$ cat src/rtl/pcounter_pkg.sv
// Shared constants for the pcounter config slave: register map, CTRL/STAT bit
// positions, access kinds and register reset values.
package pcounter_pkg;

  localparam logic [2:0] REG_CTRL  = 3'd0;
  localparam logic [2:0] REG_LOAD  = 3'd1;
  localparam logic [2:0] REG_LIMIT = 3'd2;
  localparam logic [2:0] REG_STEP  = 3'd3;
  localparam logic [2:0] REG_STAT  = 3'd4;
  localparam logic [2:0] REG_COUNT = 3'd5;

  localparam int CTRL_RUN    = 0;
  localparam int CTRL_DOWN   = 1;
  localparam int CTRL_CLEAR  = 2;
  localparam int CTRL_IRQ_EN = 3;

  localparam int STAT_WRAP = 0;
  localparam int STAT_RUN  = 1;

  // Truncated to the data width at the point of use, so LIMIT resets to all-ones.
  localparam logic [31:0] LIMIT_RST = 32'hFFFF_FFFF;
  localparam logic [31:0] STEP_RST  = 32'd1;

  typedef enum logic [1:0] {
    ACC_NONE = 2'd0,
    ACC_RD   = 2'd1,
    ACC_WR   = 2'd2
  } acc_kind_t;

endpackage

$ cat src/rtl/pcounter_cfg_slave_core.sv
// Programmable up/down wrap counter: clear > load > step, with a wrap strobe
// that is high in the cycle whose clock edge performs the wrap.
import pcounter_pkg::*;

module pcounter_core #(
  parameter int DATA_W = 10
) (
  input  logic              clk,
  input  logic              rst,
  input  logic              clear,
  input  logic              load,
  input  logic [DATA_W-1:0] load_val,
  input  logic              run,
  input  logic              down,
  input  logic [DATA_W-1:0] step,
  input  logic [DATA_W-1:0] limit,
  output logic [DATA_W-1:0] count,
  output logic              wrap
);

  logic [DATA_W:0]   sum;
  logic [DATA_W-1:0] count_next;
  logic              wrap_next;

  // Next-count arithmetic; the sum is one bit wider so overflow past LIMIT is seen.
  always_comb begin
    sum        = {1'b0, count} + {1'b0, step};
    count_next = count;
    wrap_next  = 1'b0;
    if (clear) begin
      count_next = {DATA_W{1'b0}};
    end else if (load) begin
      count_next = load_val;
    end else if (run && (step != {DATA_W{1'b0}})) begin
      if (!down) begin
        if (sum > {1'b0, limit}) begin
          count_next = {DATA_W{1'b0}};
          wrap_next  = 1'b1;
        end else begin
          count_next = sum[DATA_W-1:0];
        end
      end else begin
        if (count < step) begin
          count_next = limit;
          wrap_next  = 1'b1;
        end else begin
          count_next = count - step;
        end
      end
    end else begin
      count_next = count;
    end
  end

  assign wrap = wrap_next;

  // Count register.
  always_ff @(posedge clk) begin
    if (rst) begin
      count <= {DATA_W{1'b0}};
    end else begin
      count <= count_next;
    end
  end

endmodule

$ cat src/rtl/pcounter_cfg_slave.sv
// Config-bus responder with register bank and read-back driving pcounter_core.
// Optional feature: define PCOUNTER_WRAP_IRQ_EN to add the irq_o output and CTRL[3].
import pcounter_pkg::*;

module pcounter_cfg_slave #(
  parameter int DATA_W = 10,
  parameter int ADDR_W = 3
) (
  input  logic              clk,
  input  logic              rst,
  input  logic              cfg_enable,
  input  logic              cfg_rd_wr,
  input  logic [ADDR_W-1:0] cfg_addr,
  input  logic [DATA_W-1:0] cfg_wdata,
  output logic [DATA_W-1:0] cfg_rdata,
  output logic              cfg_rvalid,
  output logic              cfg_err,
  output logic [DATA_W-1:0] counter_o
`ifdef PCOUNTER_WRAP_IRQ_EN
  ,
  output logic              irq_o
`endif
);

  acc_kind_t         kind;
  logic              en_q;
  logic              is_wr;
  logic              wr_ctrl;
  logic              wr_load;
  logic              wr_limit;
  logic              wr_step;
  logic              wr_stat;
  logic              bad_slot;
  logic              ro_slot;
  logic              err_next;
  logic              clear_pulse;
  logic [DATA_W-1:0] rd_data;

  logic              run;
  logic              down;
  logic              irq_en;
  logic              wrap_sticky;
  logic              wrap;
  logic [DATA_W-1:0] limit;
  logic [DATA_W-1:0] step;

  // A held enable is one access: only its rising cycle counts.
  always_comb begin
    kind = ACC_NONE;
    if (cfg_enable && !en_q) begin
      kind = cfg_rd_wr ? ACC_RD : ACC_WR;
    end else begin
      kind = ACC_NONE;
    end
  end

  assign is_wr = (kind == ACC_WR);

  // Address decode: write strobes, slot legality and read-back data.
  always_comb begin
    wr_ctrl  = 1'b0;
    wr_load  = 1'b0;
    wr_limit = 1'b0;
    wr_step  = 1'b0;
    wr_stat  = 1'b0;
    bad_slot = 1'b0;
    ro_slot  = 1'b0;
    rd_data  = {DATA_W{1'b0}};
    case (cfg_addr)
      ADDR_W'(REG_CTRL): begin
        wr_ctrl               = is_wr;
        rd_data[CTRL_RUN]     = run;
        rd_data[CTRL_DOWN]    = down;
        rd_data[CTRL_IRQ_EN]  = irq_en;
      end
      ADDR_W'(REG_LOAD): begin
        wr_load = is_wr;
      end
      ADDR_W'(REG_LIMIT): begin
        wr_limit = is_wr;
        rd_data  = limit;
      end
      ADDR_W'(REG_STEP): begin
        wr_step = is_wr;
        rd_data = step;
      end
      ADDR_W'(REG_STAT): begin
        wr_stat             = is_wr;
        rd_data[STAT_WRAP]  = wrap_sticky;
        rd_data[STAT_RUN]   = run;
      end
      ADDR_W'(REG_COUNT): begin
        ro_slot = 1'b1;
        rd_data = counter_o;
      end
      default: begin
        bad_slot = 1'b1;
      end
    endcase
  end

  assign err_next    = (kind != ACC_NONE) && (bad_slot || (is_wr && ro_slot));
  assign clear_pulse = wr_ctrl && cfg_wdata[CTRL_CLEAR];

  // Bus-side registers: enable history and the registered response outputs.
  always_ff @(posedge clk) begin
    if (rst) begin
      en_q       <= 1'b0;
      cfg_rdata  <= {DATA_W{1'b0}};
      cfg_rvalid <= 1'b0;
      cfg_err    <= 1'b0;
    end else begin
      en_q       <= cfg_enable;
      cfg_rvalid <= (kind == ACC_RD);
      cfg_err    <= err_next;
      if (kind == ACC_RD) begin
        cfg_rdata <= rd_data;
      end else begin
        cfg_rdata <= cfg_rdata;
      end
    end
  end

  // Register bank; a wrap in the same cycle as a STAT clear keeps the flag set.
  always_ff @(posedge clk) begin
    if (rst) begin
      run         <= 1'b0;
      down        <= 1'b0;
      limit       <= DATA_W'(LIMIT_RST);
      step        <= DATA_W'(STEP_RST);
      wrap_sticky <= 1'b0;
    end else begin
      if (wr_ctrl) begin
        run  <= cfg_wdata[CTRL_RUN];
        down <= cfg_wdata[CTRL_DOWN];
      end
      if (wr_limit) begin
        limit <= cfg_wdata;
      end
      if (wr_step) begin
        step <= cfg_wdata;
      end
      if (wrap) begin
        wrap_sticky <= 1'b1;
      end else if (wr_stat && cfg_wdata[STAT_WRAP]) begin
        wrap_sticky <= 1'b0;
      end
    end
  end

`ifdef PCOUNTER_WRAP_IRQ_EN
  // Interrupt enable bit and the registered wrap interrupt.
  always_ff @(posedge clk) begin
    if (rst) begin
      irq_en <= 1'b0;
      irq_o  <= 1'b0;
    end else begin
      if (wr_ctrl) begin
        irq_en <= cfg_wdata[CTRL_IRQ_EN];
      end
      irq_o <= wrap_sticky & irq_en;
    end
  end
`else
  assign irq_en = 1'b0;
`endif

  pcounter_core #(
    .DATA_W(DATA_W)
  ) u_core (
    .clk      (clk),
    .rst      (rst),
    .clear    (clear_pulse),
    .load     (wr_load),
    .load_val (cfg_wdata),
    .run      (run),
    .down     (down),
    .step     (step),
    .limit    (limit),
    .count    (counter_o),
    .wrap     (wrap)
  );

endmodule

$ cat config.mk
export PLATFORM = asap7
export DESIGN_NAME = pcounter_cfg_slave
export DESIGN_NICKNAME = d
export VERILOG_FILES = /design/src/rtl/pcounter_pkg.sv /design/src/rtl/pcounter_cfg_slave_core.sv /design/src/rtl/pcounter_cfg_slave.sv
export SDC_FILE = /design/constraint.sdc
export NUM_CORES = 1
export LEC_CHECK = 0
export ABC_AREA = 1
export BUFFER_PORTS_ARGS = -buffer_cell BUFx4_ASAP7_75t_R
export CAP_MARGIN = 30
export CELL_PAD_IN_SITES_DETAIL_PLACEMENT = 0
export CELL_PAD_IN_SITES_GLOBAL_PLACEMENT = 2
export CORE_ASPECT_RATIO = 0.75
export CORE_MARGIN = 1
export CORE_UTILIZATION = 25
export CORNER = BC
export DETAILED_ROUTE_END_ITERATION = 8
export GPL_ROUTABILITY_DRIVEN = 0
export PLACE_DENSITY_LB_ADDON = 0.1
export SYNTH_ARGS = -nofsm -noshare
export SYNTH_HDL_FRONTEND = slang
export SYNTH_SLANG_ARGS = --single-unit
$ cat constraint.sdc
# times in ps, capacitances in fF
create_clock -name clk -period 416 [get_ports clk]
set_input_delay 20.8 -clock clk [delete_from_list [all_inputs] [get_ports clk]]
set_output_delay 20.8 -clock clk [all_outputs]
set_load 0.5 [all_outputs]
$ cat asap7_excerpts/config.mk
# Some lines of asap7/config.mk
# The design's config.mk overrides what is set with ?=.
export DONT_USE_CELLS          = *x1p*_ASAP7* *xp*_ASAP7*
export DONT_USE_CELLS          += SDF* ICG*
export PLACE_DENSITY ?= 0.60
export MIN_ROUTING_LAYER       ?= M2
export MIN_CLK_ROUTING_LAYER   ?= M4
export MAX_ROUTING_LAYER       ?= M7
$ cat asap7_excerpts/tech.lef
# Some lines of asap7/lef/asap7_tech_1x_201209.lef
LAYER M2
  TYPE ROUTING ;
  DIRECTION HORIZONTAL ;
  WIDTH 0.018 ;
  PITCH 0.045 0.036 ;
END M2
LAYER M3
  TYPE ROUTING ;
  DIRECTION VERTICAL ;
  PITCH 0.036 ;
  WIDTH 0.018 ;
END M3
LAYER M4
  TYPE ROUTING ;
  DIRECTION HORIZONTAL ;
  PITCH 0.048 ;
  WIDTH 0.024 ;
END M4
LAYER M5
  TYPE ROUTING ;
  DIRECTION VERTICAL ;
  PITCH 0.048 ;
  WIDTH 0.024 ;
END M5
LAYER M6
  TYPE ROUTING ;
  DIRECTION HORIZONTAL ;
  PITCH 0.064 ;
  WIDTH 0.032 ;
END M6
LAYER M7
  TYPE ROUTING ;
  DIRECTION VERTICAL ;
  PITCH 0.064 ;
  WIDTH 0.032 ;
  TYPE ROUTING ;
  DIRECTION VERTICAL ;
END M7
# Some lines of asap7/lef/asap7sc7p5t_28_R_1x_220121a.lef
SITE asap7sc7p5t
  CLASS CORE ;
  SIZE 0.054 BY 0.270 ;
END asap7sc7p5t
$ cat asap7_excerpts/setRC.tcl
# Some lines of asap7/setRC.tcl
# kohm/um and fF/um, for estimates until the routed wires are extracted.
set_layer_rc -layer M2 -resistance 4.62311E-02 -capacitance 1.84542E-01
set_layer_rc -layer M3 -resistance 3.63251E-02 -capacitance 1.53955E-01
set_layer_rc -layer M4 -resistance 2.03083E-02 -capacitance 1.89434E-01
set_layer_rc -layer M5 -resistance 1.93005E-02 -capacitance 1.71593E-01
set_layer_rc -layer M6 -resistance 1.18619E-02 -capacitance 1.76146E-01
set_layer_rc -layer M7 -resistance 1.25311E-02 -capacitance 1.47030E-01
set_wire_rc -signal -resistance 3.23151E-02 -capacitance 1.73323E-01
set_wire_rc -clock -resistance 5.13971E-02 -capacitance 1.44549E-01
$ cat asap7_excerpts/cells.lib
/* Excerpt of the cell library that the flow read, with its values unchanged. It holds, for a
   selection of cell families, the type with the most instances after synthesis (run 1). Some cells
   of the worst setup path after synthesis (run 1) are included. Delay tables are given for some
   arcs of that path, cut to the rows and columns near its slews and loads. Where several tables fit
   an arc's edges, the slowest sets its delay; tables that set no delay on this path are left out.
   Further tables are examples, with their first few index points only. All files have the units and
   conditions of the first. Everything else is left out. */
/* asap7/lib/NLDM/asap7sc7p5t_AO_RVT_FF_nldm_211120.lib.gz */
library (asap7sc7p5t_AO_RVT_FF_nldm_211120) {
  delay_model : table_lookup;
  capacitive_load_unit (1,ff);
  leakage_power_unit : "1pW";
  time_unit : "1ps";
  voltage_unit : "1V";
  nom_temperature : 0;
  nom_voltage : 0.77;
  operating_conditions (PVT_0P77V_0C) {
    process : 1;
    temperature : 0;
    voltage : 0.77;
  }
  lu_table_template (delay_template_7x7_x1) {
    variable_1 : input_net_transition;
    variable_2 : total_output_net_capacitance;
  }
  power_lut_template (power_template_7x7_x1) {
    variable_1 : input_transition_time;
    variable_2 : total_output_net_capacitance;
  }
  cell (AOI21x1_ASAP7_75t_R) {
    area : 0.11664;
    leakage_power () {
      value : 80.7926;
    }
    pin (Y) {
      direction : output;
      function : "(!A1 * !B) + (!A2 * !B)";
      timing () {
        related_pin : "A2";
        timing_sense : negative_unate;
        timing_type : combinational;
        cell_rise (delay_template_7x7_x1) {
          index_1 ("10, 20, 40");
          index_2 ("0.36, 0.72");
          values ( \
            "7.76555, 8.77546", \
            "9.39493, 10.5845", \
            "11.7534, 13.1869" \
          );
        }
      }
      internal_power () {
        related_pin : "B";
        when : "(!A1 * !A2)";
        rise_power (power_template_7x7_x1) {
          index_1 ("5, 10, 20");
          index_2 ("0.36, 0.72, 1.44");
          values ( \
            "0.3248, 0.329582, 0.334552", \
            "0.319334, 0.321987, 0.326667", \
            "0.323579, 0.324528, 0.326231" \
          );
        }
      }
    }
    pin (A1) {
      direction : input;
      capacitance : 1.23979;
    }
    pin (A2) {
      direction : input;
      capacitance : 1.08977;
    }
    pin (B) {
      direction : input;
      capacitance : 1.24162;
    }
  }
}
/* asap7/lib/NLDM/asap7sc7p5t_INVBUF_RVT_FF_nldm_220122.lib.gz */
library (asap7sc7p5t_INVBUF_RVT_FF_nldm_211120) {
  cell (INVx1_ASAP7_75t_R) {
    area : 0.04374;
    leakage_power () {
      value : 32.6162;
    }
    pin (Y) {
      direction : output;
      function : "!A";
    }
    pin (A) {
      direction : input;
      capacitance : 0.683716;
    }
  }
}
/* asap7/lib/NLDM/asap7sc7p5t_OA_RVT_FF_nldm_211120.lib.gz */
library (asap7sc7p5t_OA_RVT_FF_nldm_211120) {
  lu_table_template (delay_template_7x7_x1) {
    variable_1 : input_net_transition;
    variable_2 : total_output_net_capacitance;
  }
  cell (OA21x2_ASAP7_75t_R) {
    area : 0.10206;
    pin (Y) {
      direction : output;
      function : "(A1 * B) + (A2 * B)";
      timing () {
        related_pin : "B";
        timing_sense : positive_unate;
        timing_type : combinational;
        when : "(A1 * !A2)";
        cell_rise (delay_template_7x7_x1) {
          index_1 ("5, 10, 20");
          index_2 ("1.44, 2.88, 5.76");
          values ( \
            "16.2206, 18.7715, 23.1502", \
            "17.1387, 19.688, 24.067", \
            "18.9316, 21.4773, 25.8598" \
          );
        }
      }
    }
    pin (A1) {
      direction : input;
      capacitance : 0.618357;
    }
    pin (A2) {
      direction : input;
      capacitance : 0.64849;
    }
    pin (B) {
      direction : input;
      capacitance : 0.636321;
    }
  }
}
/* asap7/lib/NLDM/asap7sc7p5t_SIMPLE_RVT_FF_nldm_211120.lib.gz */
library (asap7sc7p5t_SIMPLE_RVT_FF_nldm_250407) {
  lu_table_template (delay_template_7x7) {
    variable_1 : input_net_transition;
    variable_2 : total_output_net_capacitance;
  }
  cell (NAND2x1_ASAP7_75t_R) {
    area : 0.08748;
    cell_leakage_power : 73.0228;
    leakage_power () {
      value : 73.0228;
    }
    pin (Y) {
      direction : output;
      function : "(!A) + (!B)";
      timing () {
        related_pin : "B";
        timing_sense : negative_unate;
        timing_type : combinational;
        cell_fall (delay_template_7x7) {
          index_1 ("10, 20");
          index_2 ("0.72, 1.44, 2.88");
          values ( \
            "6.2146, 8.04685, 11.0664", \
            "7.52647, 9.95867, 13.8238" \
          );
        }
      }
    }
    pin (A) {
      direction : input;
      capacitance : 1.07898;
    }
    pin (B) {
      direction : input;
      capacitance : 1.08055;
    }
  }
  cell (NOR2x1_ASAP7_75t_R) {
    area : 0.08748;
    pin (Y) {
      direction : output;
      function : "(!A * !B)";
      timing () {
        related_pin : "B";
        timing_sense : negative_unate;
        timing_type : combinational;
        cell_rise (delay_template_7x7) {
          index_1 ("10, 20, 40, 80");
          index_2 ("1.44, 2.88");
          values ( \
            "9.4301, 13.2457", \
            "11.9025, 16.3684", \
            "15.1058, 20.9371", \
            "19.3293, 27.0275" \
          );
        }
      }
    }
    pin (A) {
      direction : input;
      capacitance : 1.08944;
    }
    pin (B) {
      direction : input;
      capacitance : 1.10419;
    }
  }
  cell (XOR2x2_ASAP7_75t_R) {
    area : 0.16038;
    pin (Y) {
      direction : output;
      function : "(A * !B) + (!A * B)";
      timing () {
        related_pin : "B";
        timing_sense : non_unate;
        timing_type : combinational;
        cell_rise (delay_template_7x7) {
          index_1 ("40, 80, 160");
          index_2 ("1.44, 2.88, 5.76");
          values ( \
            "32.7811, 35.3928, 39.8584", \
            "39.2371, 41.8523, 46.3264", \
            "48.7828, 51.403, 55.8866" \
          );
        }
      }
    }
    pin (A) {
      direction : input;
      capacitance : 0.995826;
    }
    pin (B) {
      direction : input;
      capacitance : 1.08174;
    }
  }
}
### After elaboration in Yosys (flattened, before gate mapping)

Index checks and enable logic that the tools add are counted.

| cells by class | value |
|---|---|
| magnitude comparators | 2 |
| add/subtract/negate cells | 2 |
| mux-type cells | 26 |
| reductions and logical operators | 15 |
| eq/ne operators | 7 |

Operator list:

| operator | number |
|---|---|
| $mux 10 | 5 |
| $pmux 6 s3 | 1 |
| $mux 1 | 15 |
| $add 10x10->11 | 1 |
| $gt 11x10->1 | 1 |
| $lt 10x10->1 | 1 |
| $pmux 2 s5 | 1 |
| $reduce_bool 10->1 | 1 |
| $sub 10x10->10 | 1 |
| $eq 3x2->1 const B | 2 |
| $eq 3x3->1 const B | 2 |
| $logic_and 1x1->1 | 6 |
| $pmux 1 s3 | 2 |
| $reduce_bool 2->1 | 3 |
| $reduce_or 6->1 | 1 |
| $mux 2 | 2 |
| $eq 3x1->1 const B | 1 |
| $logic_not 3->1 | 1 |
| $eq 2x1->1 const B | 1 |
| $eq 2x2->1 const B | 1 |
| $reduce_or 2->1 | 1 |
| $logic_not 1->1 | 1 |
| $logic_or 1x1->1 | 1 |

| word-level totals | value |
|---|---|
| flip-flop bits (word level) | 46 |
| bits of input ports | 17 |
| output and inout bits | 22 |

### Logic depth before layout (Yosys ltp)

Gate-level depths: netlist (run 1).

| depth | value |
|---|---|
| word-level depth | 8 |
| depth in mapped cells | 17 |

### Cells and area by module

A second synthesis (run 1) with hierarchy kept.

| second synthesis, totals | value |
|---|---|
| cell total of the unflattened synthesis | 575 |
| area, all modules | 64.619 sq um |

By module, submodules not included:

| module | instances | cells an instance | area an instance (sq um) | sequential area each (sq um) |
|---|---|---|---|---|
| pcounter_core | 1 | 341 | 35.400 | 2.916 |
| pcounter_cfg_slave | 1 | 234 | 29.218 | 10.498 |

### Worst setup path before layout (run 1)

No wires, ideal clock.

| timing | value |
|---|---|
| path kind | register to register |
| start point | register step[0] |
| end point | register u_core.count[1] |
| required time | 400.8 ps |
| setup slack | 88.6 ps |
| arrival time | 312.2 ps |
| cell stages (with the launch flop) | 17 |
| cell sequence | DFFHQNx1 -> NOR2x1 -> INVx1 -> FAx1 -> XOR2x2 -> OA21x2 -> NAND2x1 -> NOR2x1 -> OA21x2 -> AND2x2 -> NAND2x1 -> INVx1 -> NAND2x1 -> AOI21x1 -> BUFx6f -> NAND2x1 -> AOI21x1 |

| on the way | value |
|---|---|
| cells in the longest elaborated chain, start to end | 6 |

Ends and longest elaborated chain:

| item | RTL line | source |
|---|---|---|
| start, declared | pcounter_cfg_slave.sv:45 | `logic [DATA_W-1:0] step;` |
| start signal, assigned | pcounter_cfg_slave.sv:130 | `step <= DATA_W'(STEP_RST);` |
| start signal, assigned | pcounter_cfg_slave.sv:141 | `step <= cfg_wdata;` |
| $add 10x10->11 | pcounter_cfg_slave_core.sv:27 | `sum = {1'b0, count} + {1'b0, step};` |
| $gt 11x10->1 | pcounter_cfg_slave_core.sv:36 | `if (sum > {1'b0, limit}) begin` |
| $mux 10 | pcounter_cfg_slave_core.sv:36 |  |
| $mux 10 | pcounter_cfg_slave_core.sv:35 | `if (!down) begin` |
| $mux 10 | pcounter_cfg_slave_core.sv:34 | `end else if (run && (step != {DATA_W{1'b0}})) begin` |
| $mux 10 | pcounter_cfg_slave_core.sv:32 | `end else if (load) begin` |
| end signal, assigned | pcounter_cfg_slave_core.sv:60 | `count <= {DATA_W{1'b0}};` |
| end signal, assigned | pcounter_cfg_slave_core.sv:62 | `count <= count_next;` |
| end, declared | pcounter_cfg_slave_core.sv:17 | `output logic [DATA_W-1:0] count,` |

Several ways; a longest one is shown, not always the timed one. The select of a mux whose other input is x is not followed.
A chain may end at the register's enable or synchronous reset.

### Worst setup path in the final report (run 1)

| timing | value |
|---|---|
| start point | register step[0] |
| end point | register u_core.count[2] |

Same word-level chain as after synthesis.

### Cells and area after synthesis (run 1), for the excerpt's cell types

Cells by type:

| cell | number | area (sq um) |
|---|---|---|
| INVx1 | 85 | 3.718 |
| AOI21x1 | 57 | 6.648 |
| NAND2x1 | 48 | 4.199 |
| NOR2x1 | 43 | 3.762 |
| OA21x2 | 29 | 2.960 |
| XOR2x2 | 21 | 3.368 |
| types not in the excerpt (27) | 239 | 35.721 |
| all cells | 522 | 60.376 |

### Cell delays on the worst setup path before layout (run 1)

No wires, ideal clock.

| launch | value |
|---|---|
| path kind | register to register |
| clock arrival at the launching flip-flop | 0.0 ps |

Arc by arc:

| cell | timing arc | edges | input slew (ps) | fanout | output load (fF) | cell delay (ps) | output arrival (ps) |
|---|---|---|---|---|---|---|---|
| DFFHQNx1 | CLK to QN | rise to fall | 0.0 | 5 | 4.55 | 45.2 | 45.2 |
| NOR2x1 | B to Y | fall to rise | 32.6 | 2 | 1.74 | 15.0 | 60.2 |
| INVx1 | A to Y | rise to fall | 19.6 | 1 | 1.65 | 10.7 | 70.9 |
| FAx1 | CI to CON | fall to rise | 12.9 | 5 | 5.16 | 39.2 | 110.1 |
| FAx1 | CON to SN | rise to fall | 76.3 | 3 | 3.20 | 31.9 | 142.0 |
| XOR2x2 | B to Y | fall to rise | 55.6 | 1 | 0.64 | 33.8 | 175.9 |
| OA21x2 | B to Y | rise to rise | 7.8 | 1 | 1.08 | 16.1 | 191.9 |
| NAND2x1 | A to Y | rise to fall | 7.9 | 1 | 1.10 | 7.0 | 199.0 |
| NOR2x1 | B to Y | fall to rise | 12.0 | 2 | 1.74 | 10.7 | 209.7 |
| OA21x2 | B to Y | rise to rise | 15.3 | 1 | 0.58 | 16.6 | 226.3 |
| AND2x2 | B to Y | rise to rise | 6.4 | 1 | 1.08 | 14.3 | 240.6 |
| NAND2x1 | A to Y | rise to fall | 7.5 | 2 | 2.11 | 9.1 | 249.6 |
| INVx1 | A to Y | fall to rise | 14.8 | 1 | 1.08 | 8.9 | 258.5 |
| NAND2x1 | A to Y | rise to fall | 10.7 | 1 | 1.24 | 7.8 | 266.3 |
| AOI21x1 | A1 to Y | fall to rise | 10.1 | 1 | 1.33 | 9.8 | 276.1 |
| BUFx6f | A to Y | rise to rise | 17.1 | 10 | 10.79 | 18.8 | 294.9 |
| NAND2x1 | B to Y | rise to fall | 14.4 | 1 | 1.09 | 7.9 | 302.8 |
| AOI21x1 | A2 to Y | fall to rise | 15.4 | 1 | 0.62 | 9.4 | 312.2 |

| at the end point | value |
|---|---|
| arrival time | 312.2 ps |
| required time | 400.8 ps |
| setup slack | 88.6 ps |

==> reports/qor.yml, run 1 <==
run_status:
  status: "completed"
synth:
  synth-seq-cells: 46
  share_of_the_synthesized_area_in_the_top_cell_type: 0.222
  cell_count_after_synthesis: 522
  yosys.area.top_type: "DFFHQNx1_ASAP7_75t_R"
  postSynthAreaPerCell_um2: 0.116
  postSynth.asyncResetShare: 0
  ys_seq_area_frac: 0.222
  synth_xor_area_frac: 0.0667
  synth_common_cells: "INVx1_ASAP7_75t_R (85), AOI21x1_ASAP7_75t_R (57), NAND2x1_ASAP7_75t_R (48), DFFHQNx1_ASAP7_75t_R (46), NOR2x1_ASAP7_75t_R (43)"
  synth_compound_gate_area_share: 0.357
  yosys_warnings: 1
  yosysMostFrequentCell: "INVx1_ASAP7_75t_R"
  post_synth_fa_ha_maj_area_fraction: 0.0299
  synth_simple_gate_area_frac: 0.226
  largest_family_of_logic_cells_by_synthesized_area: "compound AO/OA/AOI/OAI gates"
  synth_cell_types: 33
  cell_area_after_synthesis_um2: 60.4
  post_synth_main_area_contributors: "DFFHQNx1_ASAP7_75t_R (22%), AOI21x1_ASAP7_75t_R (11%), NAND2x1_ASAP7_75t_R (7.0%)"
  dominantRegCellSynth: "DFFHQNx1_ASAP7_75t_R"
  synth_nets: 544
cts:
  numCtsBuffers: 5
  tritoncts_clock_tree: "done"
  htreeDepth: 2
  cts_root_buffer: "BUFx4_ASAP7_75t_R"
  cts_sinks: 46
  insertion_delay_ps: 46
  cts_repair_resize_count: 0
  cts.path.max_buffers: 2
  cts_setup_buffers: 0
  cts.clk_slew.worst_paths_ps: 23
  ctsHoldBuffers: 12
final_layout:
  areaGrowthSynthToFinish_pct: 11.3
  final_layout_size_suffix_gt1_frac: 0.273
  antenna-diode-count: 0
  finish.net_count: 582
  final_core_utilization: 0.284
routing:
  per_cell_via_count_in_the_routed_design: 7.21
  antenna_violating_nets_post_route: 0
  first_iter_violations: 74
  routedWlPerCell_um: 2.74
  drt_first_pass_iters: 4
  drt-total-wl_mm: 1.81
  residual_drc: 0
  detailroute.via_count: 4753
sta:
  period_minus_slack_ps: 369
  holdWs_ps: 2.53
  worst_slew_pin_slew_ps: 126
  slew_viol_final: 0
  max_freq_mhz: 2710
  final_worst_path_cycle_share: 0.887
  final-hold-violation-count: 0
  finalSetupTns_ps: 0
  grt_setup_unrepaired: "no"
  relSlewSlack: 0.607
  final-setup-viol-count: 0
  fin_worst_skew_ps: 3.50
pwr:
  vdd_drop_max_mv: 1.79
  pwr_density_cell_mw_per_mm2: 6290
  power_leakage_nw: 42.6
job:
  cap_violations: 0
setup_path:
  slowest_delay_ps: 77
  crit_path_most_repeated_cell: "NAND2x1_ASAP7_75t_R"
  cp_slowest_cell: "FAx1_ASAP7_75t_R"
  worstPathMaxFanout: 10
  timing_worst_setup_path_type: "reg -> reg"
  timing.critical_path.cells: "NOR2x1 > INVx1 > FAx1 > XOR2x2 > OA21x2 > NAND2x1 > NOR2x1 > OA21x2 > AND2x2 > NAND2x1 > INVx1 > NAND2x1 > AOI21x1 > NAND2x1 > AOI21x1"
  timing.rr.end: "u_core.count[2]"
  reg2reg_from: "step[0]"
  r2r_cells: 15
  regToRegSetupSlack_ps: 47
  arrival_ps: 406
  endpoint: "u_core.count[2]"
  crit_required_ps: 453
  worstSetupEndpointType: "register"
  critical_path.startpoint_type: "register"
  launching_element_of_the_worst_setup_path: "step[0]"
floorplan:
  pin_count: 39
  die_footprint_um2: 308
  die_height_um: 15.5
  initial_utilization: 0.255
  num_rows: 49
  core-area_um2: 236
  die_x_um: 19.9
placement:
  dpl.hpwl_mm: 1.40
  placement.io_buffers: 38
global_route:
  global_route.overflow_total: 0
  globalRouteTotalUtil: 0.0721
  pin_count_of_the_biggest_net_entering_global_routing: 24
  first_pass_grt_wire_length_mm: 2.64
  first_global_vias: 4365
worst_hold_path:
  min_path_type: "in -> reg"
-- layout by cell type, fill, tap and decap left out --
master	Yosys	layout
NOR3x1_ASAP7_75t_R	3	3
AO21x1_ASAP7_75t_R	36	36
AO221x1_ASAP7_75t_R	19	19
OA21x2_ASAP7_75t_R	29	29
INVx1_ASAP7_75t_R	85	85
INVx2_ASAP7_75t_R	4	4
AOI21x1_ASAP7_75t_R	57	57
MAJx2_ASAP7_75t_R	6	6
OR2x2_ASAP7_75t_R	4	4
INVx6_ASAP7_75t_R	0	1
NOR2x1_ASAP7_75t_R	43	43
INVx3_ASAP7_75t_R	0	1
BUFx4_ASAP7_75t_R	0	43
AOI221x1_ASAP7_75t_R	1	1
AND4x1_ASAP7_75t_R	5	5
NAND2x1_ASAP7_75t_R	48	48
XOR2x2_ASAP7_75t_R	21	21
BUFx2_ASAP7_75t_R	16	13
OA211x2_ASAP7_75t_R	9	9
FAx1_ASAP7_75t_R	5	5
BUFx3_ASAP7_75t_R	1	2
BUFx12_ASAP7_75t_R	0	1
AO32x1_ASAP7_75t_R	1	1
OR4x1_ASAP7_75t_R	3	3
NOR2x2_ASAP7_75t_R	1	1
NAND3x1_ASAP7_75t_R	9	9
OAI21x1_ASAP7_75t_R	33	33
AND2x2_ASAP7_75t_R	8	8
XNOR2x1_ASAP7_75t_R	1	1
NAND2x2_ASAP7_75t_R	5	5
AO22x1_ASAP7_75t_R	1	1
AOI211x1_ASAP7_75t_R	4	4
DFFHQNx1_ASAP7_75t_R	46	46
XNOR2x2_ASAP7_75t_R	3	3
AND3x1_ASAP7_75t_R	8	8
AND2x4_ASAP7_75t_R	2	2
-- layout make-up --
| class | instances | area, µm² |
|---|---|---|
| clock buffer | 6 | 0.744 |
| tap | 98 | 2.86 |
| clock inverter | 2 | 0.190 |
| sequential | 46 | 13.4 |
| inverter | 89 | 3.95 |
| multi-input combinational | 365 | 41.0 |
| timing repair buffer | 53 | 5.00 |
| fill | 1146 | 169 |
-- logic make-up after synthesis --
logic type      Yosys count
simple gates            139
flops                    46
fa+ha+maj                11
compound gates          190
xor+xnor                 25
buf+inv                 111
-- per-stage QoR --
stage	power (mW)	instance area, µm²	std cells	setup slack, ps
after floorplan	0.283	60.4	522	88.6
after global placement	0.312	65.3	638	54.5
after CTS	0.426	67.1	658	49.1
after detailed placement	0.312	65.3	638	48.8
final	0.423	67.2	659	46.9
after global routing	0.437	67.2	659	30.4
-- flip-flops by register name, summed over array words and instances (netlist names), 10 cells and up --
signal and flops:
cfg_rdata 10, step 10, u_core.count 10, limit 10
-- power by group --
part	switching, mW	internal, mW
sequential	0.00692	0.173
clock	0.0667	0.0490
combinational	0.0701	0.0567
-- worst max-delay path: cells and delay by family, from the launching register on --
family | cells | cell delay, ps
buffers and inverters | 2 | 21
XOR/XNOR | 1 | 37
flip-flops | 1 | 53
adder cells (fa/ha/maj) | 1 | 77
AND/OR/NAND/NOR | 7 | 82
AO/OA/AOI/OAI | 4 | 87
-- worst min-delay path by stage --
stage	start	depth (start not counted)	slack, ps	endpoint
2_1_floorplan	cfg_rd_wr	1	21	cfg_rvalid
3_3_place_gp	cfg_rd_wr	2	40	cfg_rvalid
3_5_place_dp	cfg_rd_wr	2	40	cfg_rvalid
4_1_cts	cfg_rd_wr	3	0.2	cfg_rvalid
5_1_grt	cfg_wdata[0]	3	0.5	wrap_sticky
6_report	cfg_wdata[0]	3	3	wrap_sticky
-- routing by layer --
metal,global-route usage,routed length [µm],up-vias
M3,0.131,800,204
M7,0,0,-
M4,0.0215,129,38
M2,0.186,837,2705
M1,-,-,1806
M5,0.0138,39,0
M6,0,0,0
No activity file was read; power rests on OpenSTA's default activity.
==> inputs of run 2 (changes only) <==
==> constraint.sdc (replaced) <==
# times in ps, capacitances in fF
create_clock -name clk -period 370 [get_ports clk]
set_input_delay 18.5 -clock clk [delete_from_list [all_inputs] [get_ports clk]]
set_output_delay 18.5 -clock clk [all_outputs]
set_load 0.5 [all_outputs]
==> run 2 against run 1 <==
Sequential share of layout area fell by 0.13 points. Power increased by 7.7%. Core utilization increased by 0.19 points. Die area is the same.
==> reports/qor.yml, run 2 (synthesis gave the netlist of run 1 again) <==
routing:
  per_cell_via_count_in_the_routed_design: 7.14
  first_iter_violations: 76
  wirelength_m2_um: 833
  routedWlPerCell_um: 2.71
  antenna_violating_nets_post_route: 0
  detailroute.wirelength.m3_um: 837
  wl_m4_um: 105
  detailroute.via_count: 4755
  drt_first_pass_iters: 4
  residual_drc: 0
  drt-total-wl_mm: 1.81
final_layout:
  finish.net_count: 589
  final_cell_mix: "INVx1_ASAP7_75t_R (85), AOI21x1_ASAP7_75t_R (57), NAND2x1_ASAP7_75t_R (48), DFFHQNx1_ASAP7_75t_R (46)"
  layout.cells.most_common: "INVx1_ASAP7_75t_R"
  areaGrowthSynthToFinish_pct: 12.0
  final_layout_size_suffix_gt1_frac: 0.282
  antenna-diode-count: 0
  final_core_utilization: 0.286
  final_cell_count_no_fill: 666
  final_area_um2: 67.6
placement:
  postPlaceCellArea_um2: 65.8
  placed_cells: 643
  placement.io_buffers: 38
  post-place-ws_ps: 37.3
  dpl.hpwl_mm: 1.40
sta:
  period_minus_slack_ps: 331
  max_freq_mhz: 3020
  final_worst_path_cycle_share: 0.896
  final-hold-violation-count: 0
  final-setup-viol-count: 0
  holdWs_ps: 2.69
  relSlewSlack: 0.621
  slew_viol_final: 0
  fin_worst_skew_ps: 3.33
  grt_setup_unrepaired: "no"
  finalSetupTns_ps: 0
  worst_slew_pin_slew_ps: 121
  final.setup.worst_slack_ps: 38.6
cts:
  cts_repair_resize_count: 0
  ctsHoldBuffers: 15
  cts_sinks: 46
  cts_root_buffer: "BUFx4_ASAP7_75t_R"
  cts.clk_slew.worst_paths_ps: 21
  cts.path.max_buffers: 2
  numCtsBuffers: 5
  insertion_delay_ps: 45
  tritoncts_clock_tree: "done"
  htreeDepth: 2
  cts_setup_buffers: 0
floorplan:
  die_height_um: 15.5
  core-area_um2: 236
  die_footprint_um2: 308
  initial_utilization: 0.255
  pin_count: 39
  die_x_um: 19.9
  num_rows: 49
global_route:
  first_global_vias: 4434
  pin_count_of_the_biggest_net_entering_global_routing: 24
  globalRouteTotalUtil: 0.0723
  first_pass_grt_wire_length_mm: 2.65
  global_route.overflow_total: 0
setup_path:
  worstPathMaxFanout: 10
  arrival_ps: 369
  worst_path_dominant_cell_family: "simple AND/OR/NAND/NOR gates"
  sum_of_buffers_and_inverters_on_the_critical_path: 3
  cp_slowest_cell: "DFFHQNx1_ASAP7_75t_R"
  worstSetupEndpointType: "register"
  timing_worst_setup_path_type: "reg -> reg"
  timing.critical_path.cells: "NOR2x1 > INVx1 > FAx1 > INVx1 > OAI21x1 > NAND2x2 > NOR2x1 > OAI21x1 > NAND2x1 > XOR2x2 > NAND2x2 > NOR2x1 > NAND2x1 > AOI21x1 > BUFx3 > NAND2x1 > AOI21x1"
  slowest_delay_ps: 49
  crit_required_ps: 408
  critical_path.startpoint_type: "register"
  regToRegSetupSlack_ps: 39
run_status:
  status: "completed"
worst_hold_path:
  min_path_type: "in -> reg"
pwr:
  pwr_density_cell_mw_per_mm2: 6730
  vdd_drop_max_mv: 1.88
  power_mw: 0.455
  power_leakage_nw: 43.2
job:
  cap_violations: 0
[run 2: cell count changes in the layout (fill, tap and decap cells not counted)]
| cell | change |
|---|---|
| BUFx2_ASAP7_75t_R | +4 |
| BUFx12_ASAP7_75t_R | -1 |
| BUFx3_ASAP7_75t_R | +4 |
| BUFx6f_ASAP7_75t_R | +1 |
| INVx6_ASAP7_75t_R | -1 |
[run 2: final cells by class]
cell class | count | area [µm²]
clock buffer | 7 | 0.656
clock inverter | 1 | 0.0729
fill | 1132 | 169
inverter | 89 | 3.95
multi-input combinational | 365 | 41.0
sequential | 46 | 13.4
tap | 98 | 2.86
timing repair buffer | 60 | 5.64
[run 2: worst reg2reg max path, stage by stage (launching register included)]
cell and delay [ps]:
DFFHQNx1_ASAP7_75t_R 49, NOR2x1_ASAP7_75t_R 15, INVx1_ASAP7_75t_R 11, FAx1_ASAP7_75t_R 30
INVx1_ASAP7_75t_R 14, OAI21x1_ASAP7_75t_R 26, NAND2x2_ASAP7_75t_R 14, NOR2x1_ASAP7_75t_R 15
OAI21x1_ASAP7_75t_R 13, NAND2x1_ASAP7_75t_R 17, XOR2x2_ASAP7_75t_R 32, NAND2x2_ASAP7_75t_R 9
NOR2x1_ASAP7_75t_R 10, NAND2x1_ASAP7_75t_R 8, AOI21x1_ASAP7_75t_R 8, BUFx3_ASAP7_75t_R 27
NAND2x1_ASAP7_75t_R 15, AOI21x1_ASAP7_75t_R 10
[run 2: path summary, 6_finish.rpt]
check,from,endpoint,cells past startpoint
worst min register to register,cfg_rdata[0],cfg_rdata[0],1
worst min-delay path,cfg_enable,en_q,3
worst max-delay path,u_core.count[0],u_core.count[1],17
worst max register to register,u_core.count[0],u_core.count[1],17
[run 2: power breakdown]
part           switching, mW  internal [mW]
registers            0.00745          0.195
clock network         0.0701         0.0411
logic                 0.0771         0.0646
total                  0.155          0.300
[run 2: routing by layer]
layer,up-vias,part of all wire,GRT usage
M1,1820,-,-
M2,2672,0.46,0.183
M3,222,0.46,0.138
M4,41,0.058,0.0200
M5,0,0.017,0.0112
M6,0,0,0
M7,-,0,0
